File: config.mk
export PLATFORM = ihp-sg13g2
export DESIGN_NAME = mem_arbiter
export DESIGN_NICKNAME = d
export VERILOG_FILES = /design/src/rtl/mem_arbiter.sv
export SDC_FILE = /design/constraint.sdc
export NUM_CORES = 1
export LEC_CHECK = 0
export ABC_AREA = 0
export BUFFER_PORTS_ARGS = -buffer_cell sg13g2_buf_4
export CAP_MARGIN = 20
export CORE_MARGIN = 20
export CORE_UTILIZATION = 30
export CTS_CLUSTER_DIAMETER = 150
export DETAILED_ROUTE_END_ITERATION = 8
export GPL_ROUTABILITY_DRIVEN = 0
export GPL_TIMING_DRIVEN = 0
export SETUP_SLACK_MARGIN = 0.3
export SLEW_MARGIN = 0
export SYNTH_ARGS = -nofsm -noshare
export SYNTH_HDL_FRONTEND = slang
export SYNTH_SLANG_ARGS = --single-unit
File: constraint.sdc
create_clock -name clk -period 1.4 [get_ports clk]
set_clock_uncertainty 0.2 [all_clocks]
set_input_delay 0 -clock clk [delete_from_list [all_inputs] [get_ports clk]]
set_output_delay 0 -clock clk [all_outputs]
set_load 0.03 [all_outputs]
File: src/rtl/mem_arbiter.sv
// mem_arbiter: two-port (instruction fetch / data) round-robin arbiter onto a
// single downstream memory bus, with an optional wait-state timeout abort.
//
// Ports
//   clk, reset              single clock, asynchronous active-low reset
//   i_valid/i_addr          fetch request      -> i_ready/i_rdata completion
//   d_valid/d_addr/d_wdata/
//   d_wstrb                 data request       -> d_ready/d_rdata completion
//   mem_valid/mem_instr/
//   mem_addr/mem_wdata/
//   mem_wstrb               downstream request (held stable while mem_valid)
//   mem_ready/mem_rdata     downstream completion
//   bus_err                 one-cycle pulse when a transaction is aborted
//
// TIMEOUT: max wait cycles for mem_ready before abort; 0 disables the abort.
module mem_arbiter #(
  parameter int TIMEOUT = 16
) (
  input  logic        clk,
  input  logic        reset,
  input  logic        i_valid,
  input  logic [31:0] i_addr,
  output logic        i_ready,
  output logic [31:0] i_rdata,
  input  logic        d_valid,
  input  logic [31:0] d_addr,
  input  logic [31:0] d_wdata,
  input  logic [3:0]  d_wstrb,
  output logic        d_ready,
  output logic [31:0] d_rdata,
  output logic        mem_valid,
  output logic        mem_instr,
  output logic [31:0] mem_addr,
  output logic [31:0] mem_wdata,
  output logic [3:0]  mem_wstrb,
  input  logic        mem_ready,
  input  logic [31:0] mem_rdata,
  output logic        bus_err
);

  localparam int CW = (TIMEOUT > 0) ? $clog2(TIMEOUT + 1) : 1;
  localparam logic [CW-1:0] TO_V = CW'(TIMEOUT);

  typedef enum logic [1:0] {IDLE, GNT_I, GNT_D} state_t;

  typedef struct packed {
    logic [31:0] addr;
    logic [31:0] wdata;
    logic [3:0]  wstrb;
  } req_t;

  state_t          state_q, state_d;
  req_t            req_q, req_d;
  logic [CW-1:0]   wait_cnt_q, wait_cnt_d;
  logic            last_d_q, last_d_d;   // 1: data port was served last

  logic granted, tmo, done, gnt_i, gnt_d;

  // Round-robin: on a tie, the port not served last wins.
  assign gnt_i   = i_valid && (!d_valid || last_d_q);
  assign gnt_d   = d_valid && (!i_valid || !last_d_q);
  assign granted = (state_q != IDLE);
  // Abort only when mem_ready is low; a late ready still completes normally.
  assign tmo     = (TIMEOUT != 0) && granted && (wait_cnt_q == TO_V) && !mem_ready;
  assign done    = granted && (mem_ready || tmo);

  // State register
  always_ff @(posedge clk or negedge reset) begin
    if (!reset) begin
      state_q    <= IDLE;
      req_q      <= '0;
      wait_cnt_q <= '0;
      last_d_q   <= 1'b1;
    end else begin
      state_q    <= state_d;
      req_q      <= req_d;
      wait_cnt_q <= wait_cnt_d;
      last_d_q   <= last_d_d;
    end
  end

  // Next state and datapath
  always_comb begin
    state_d    = state_q;
    req_d      = req_q;
    wait_cnt_d = wait_cnt_q;
    last_d_d   = last_d_q;
    unique case (state_q)
      IDLE: begin
        wait_cnt_d = '0;
        if (gnt_i) begin
          state_d = GNT_I;
          req_d   = '{addr: i_addr, wdata: 32'h0, wstrb: 4'h0};
        end else if (gnt_d) begin
          state_d = GNT_D;
          req_d   = '{addr: d_addr, wdata: d_wdata, wstrb: d_wstrb};
        end
      end
      GNT_I, GNT_D: begin
        if (done) begin
          state_d    = IDLE;
          wait_cnt_d = '0;
          last_d_d   = (state_q == GNT_D);
        end else begin
          wait_cnt_d = wait_cnt_q + 1'b1;
        end
      end
      default: state_d = IDLE;
    endcase
  end

  // Outputs
  always_comb begin
    mem_valid = granted;
    mem_instr = (state_q == GNT_I);
    mem_addr  = req_q.addr;
    mem_wdata = req_q.wdata;
    mem_wstrb = req_q.wstrb;
    i_ready   = (state_q == GNT_I) && done;
    d_ready   = (state_q == GNT_D) && done;
    i_rdata   = ((state_q == GNT_I) && mem_ready) ? mem_rdata : 32'h0;
    d_rdata   = ((state_q == GNT_D) && mem_ready) ? mem_rdata : 32'h0;
    bus_err   = tmo;
  end

endmodule

==> impl_results.md <==
- First-pass GRT wire length: 39000 um
- Drt wl/cell: 32.8 um
- Hold_sp: mem_rdata[19]
- LEAKAGE: 670 nW
- R2R Setup Slk: 70 ps
- Layout Nets: 965
- Final WL: 27200 um
- Syn Std Cell Area: 6930 sq um
- Status: finished with violations
- GRT Overall Usage: 0.0979
- Max cap viols: 0
- Vias in the first global route: 4638
- Non-Filler Instances: 830
- Worst-path clk slew: 30 ps
- Yosys warns: 1
- Worst setup SP type: flop
- Fin. Hold Viols: 0
- Relative slew slack: 0.898
- Placed cell count: 670
- Critical path type: reg2out
- Port Buffers: 273
- Post-synth cell types: 27
- Commonest cells in the synthesized netlist: 76 x dfrbpq_1, 68 x and2_1, 47 x a22oi_1
- Register Area: 3730 sq um
- Buf/Inv on CP: 5
- Max-fanout violation count: 1
- Clk buf depth: 2
- Area grow syn2layout: 123%
- VDD IR max: 32.5 mV
- WP data required: 1200 ps
- Critical path cell sequence: nand2b_2, inv_2, and2_1, buf_8, buf_1, buf_8, and2_1, buf_8
- Critical path's slowest cell: dfrbpq_2
- DR vias: 4343
- Multi-input logic area: 2550 sq um
- Share of cells above drive strength 1: 0.464
- Worst-path fanout max: 4
- Tmin final: 1370 ps
- Hold/Removal Path Class: in2out
- Power Density: 883 nW/um^2
- Final setup violation count: 0
- Crit path from: state_q[1]
- Num CTS Buffers: 17
- CTS Sinks: 76
- Min Hold Slack: 23.3 ps
- Post-synthesis net count: 499
- Die span in x: 192 um
- Tap cells: 0
- Grt ovf: 0
- Full die area: 36900 sq um
- Avg Cell Area, Syn: 19.1 sq um
- Cell accounting for the most synthesized area: dfrbpq_1
- F_max: 727 MHz
- CP arrival: 1170 ps
- Largest cells by area after synthesis: dfrbpq_1 54%, mux2_1 11%, and2_1 8.9%
- RSZ-0062 raised after global routing: true
- # fillers: 919
- Placed cell area: 11100 sq um
- Area fraction of the dominant cell type after synthesis: 0.537
- Starting Density: 0.310
- Sequential-to-total area share from yosys stat: 0.537
- Initial antenna violation count: 0
- #FFs+latches synth: 76
- Count leader, synth: dfrbpq_1
- Clk Latency, worst-skew pair: 290 ps
- Reg-to-Reg Start: state_q[0]
- Die height: 192 um
- # DRC: 0
- CP top delay family: buffers and inverters
- Biggest cell delay along the critical path: 190 ps
- Most frequent cell on the critical path: buf_8
- Violated checks: max-fanout violations
- Syn Inst Count: 362
- Final worst path period share: 0.982
- Max H-tree Level: 4
- TritonRoute pass-1 iters: 4
- DPL Wire Length: 19900 um
- Row Count: 39
- Max-slew violations: 0
- Element type at the critical path end: output port
- Dominant synthesized flop cell: dfrbpq_1
- Finished Cell Area: 15500 sq um
- DRT iter0 DRCs: 244
- Inserted Diodes: 0
- I/O pin total: 274
- Post-route ant nets: 0
- Core area: 22400 sq um
- Largest net degree at the start of global routing: 17
- Vias per cell: 5.23
- CTS tree: built
- Clock Tree Root: buf_8
- Slew @ Worst Pin: 255 ps
==> final timing paths <==
check,to,depth (start not counted)
worst max register to register,mem_wdata[6],10
max in group asynchronous,mem_wdata[1],4
min in group asynchronous,mem_addr[3],3
worst min register to register,mem_addr[3],2
worst max-delay path,i_rdata[31],8
worst min-delay path,i_rdata[19],3
==> worst min-delay path: stages <==
cell and delay, ps:
buf_4 60, and2_1 80, buf_8 90
==> flip-flops by register name, indices dropped and copies added (netlist names) <==
name and flops:
mem_addr 32, mem_wdata 32, wait_cnt_q 5, mem_wstrb 4, state_q 2, last_d_q 1
==> cell usage in the layout, fill, tap and decap left out, types with 6 or more instances in the layout <==
master | netlist | routed
a22oi_1 | 47 | 47
and2_1 | 68 | 49
and2_2 | 1 | 20
buf_1 | 0 | 35
buf_16 | 0 | 38
buf_2 | 3 | 8
buf_4 | 4 | 214
buf_8 | 16 | 88
dfrbpq_1 | 76 | 74
dlygate4sd3_1 | 0 | 104
inv_1 | 43 | 45
mux2_1 | 43 | 43
nand2_1 | 22 | 20
o21ai_1 | 6 | 6
==> layout make-up <==
type                            instances  area share
Buffer                                 23      0.0460
Clock buffer                           17      0.0484
Clock inverter                          4     0.00141
Inverter                               44      0.0158
Multi-Input combinational cell        219       0.165
Sequential cell                        76       0.241
Timing Repair Buffer                  447       0.483
==> per-layer routing <==
metal,track usage,vias to the layer above,wire length [um]
Metal3,0.120,69,9230
Metal5,0,-,0
Metal4,0,0,393
Metal1,-,2212,-
Metal2,0.292,2062,17600
==> stage by stage <==
step / power, mW / utilization / setup TNS, ps / setup WS [ps]
floorplan: 7.34 / - / 0 / 290
global placement: 9.53 / 0.487 / 0 / 46.9
detailed placement: 9.70 / 0.499 / -11090 / -316
CTS: 13.6 / 0.685 / 0 / 38.4
global route: 14.2 / 0.692 / -572 / -44.1
finish: 13.7 / 0.692 / 0 / 25.4
==> repair_timing <==
item,CTS,global route
setup buffers,31,4
resized for setup,170,30
pin swaps,104,14
endpoints found under the setup margin,141,146
hold endpoints to repair,81,0
hold buffers,104,0
==> kinds of logic (layout without fill, tap and decap cells) <==
logic type / after synthesis / in the layout / share of synthesized area
compound gates: 60 / 60 / 0.0930
flops: 76 / 76 / 0.537
xor+xnor: 2 / 2 / 0.00419
mux: 46 / 46 / 0.121
simple gates: 111 / 111 / 0.142
buf+inv: 67 / 535 / 0.102
==> power breakdown <==
part           switching (mW)  internal (mW)  total [mW]
Combinational            2.85           3.61        6.45
Sequential              0.405           4.37        4.78
Clock                   0.724           1.72        2.44
Total                    3.97           9.69        13.7
(Power assumes the default switching activity.)
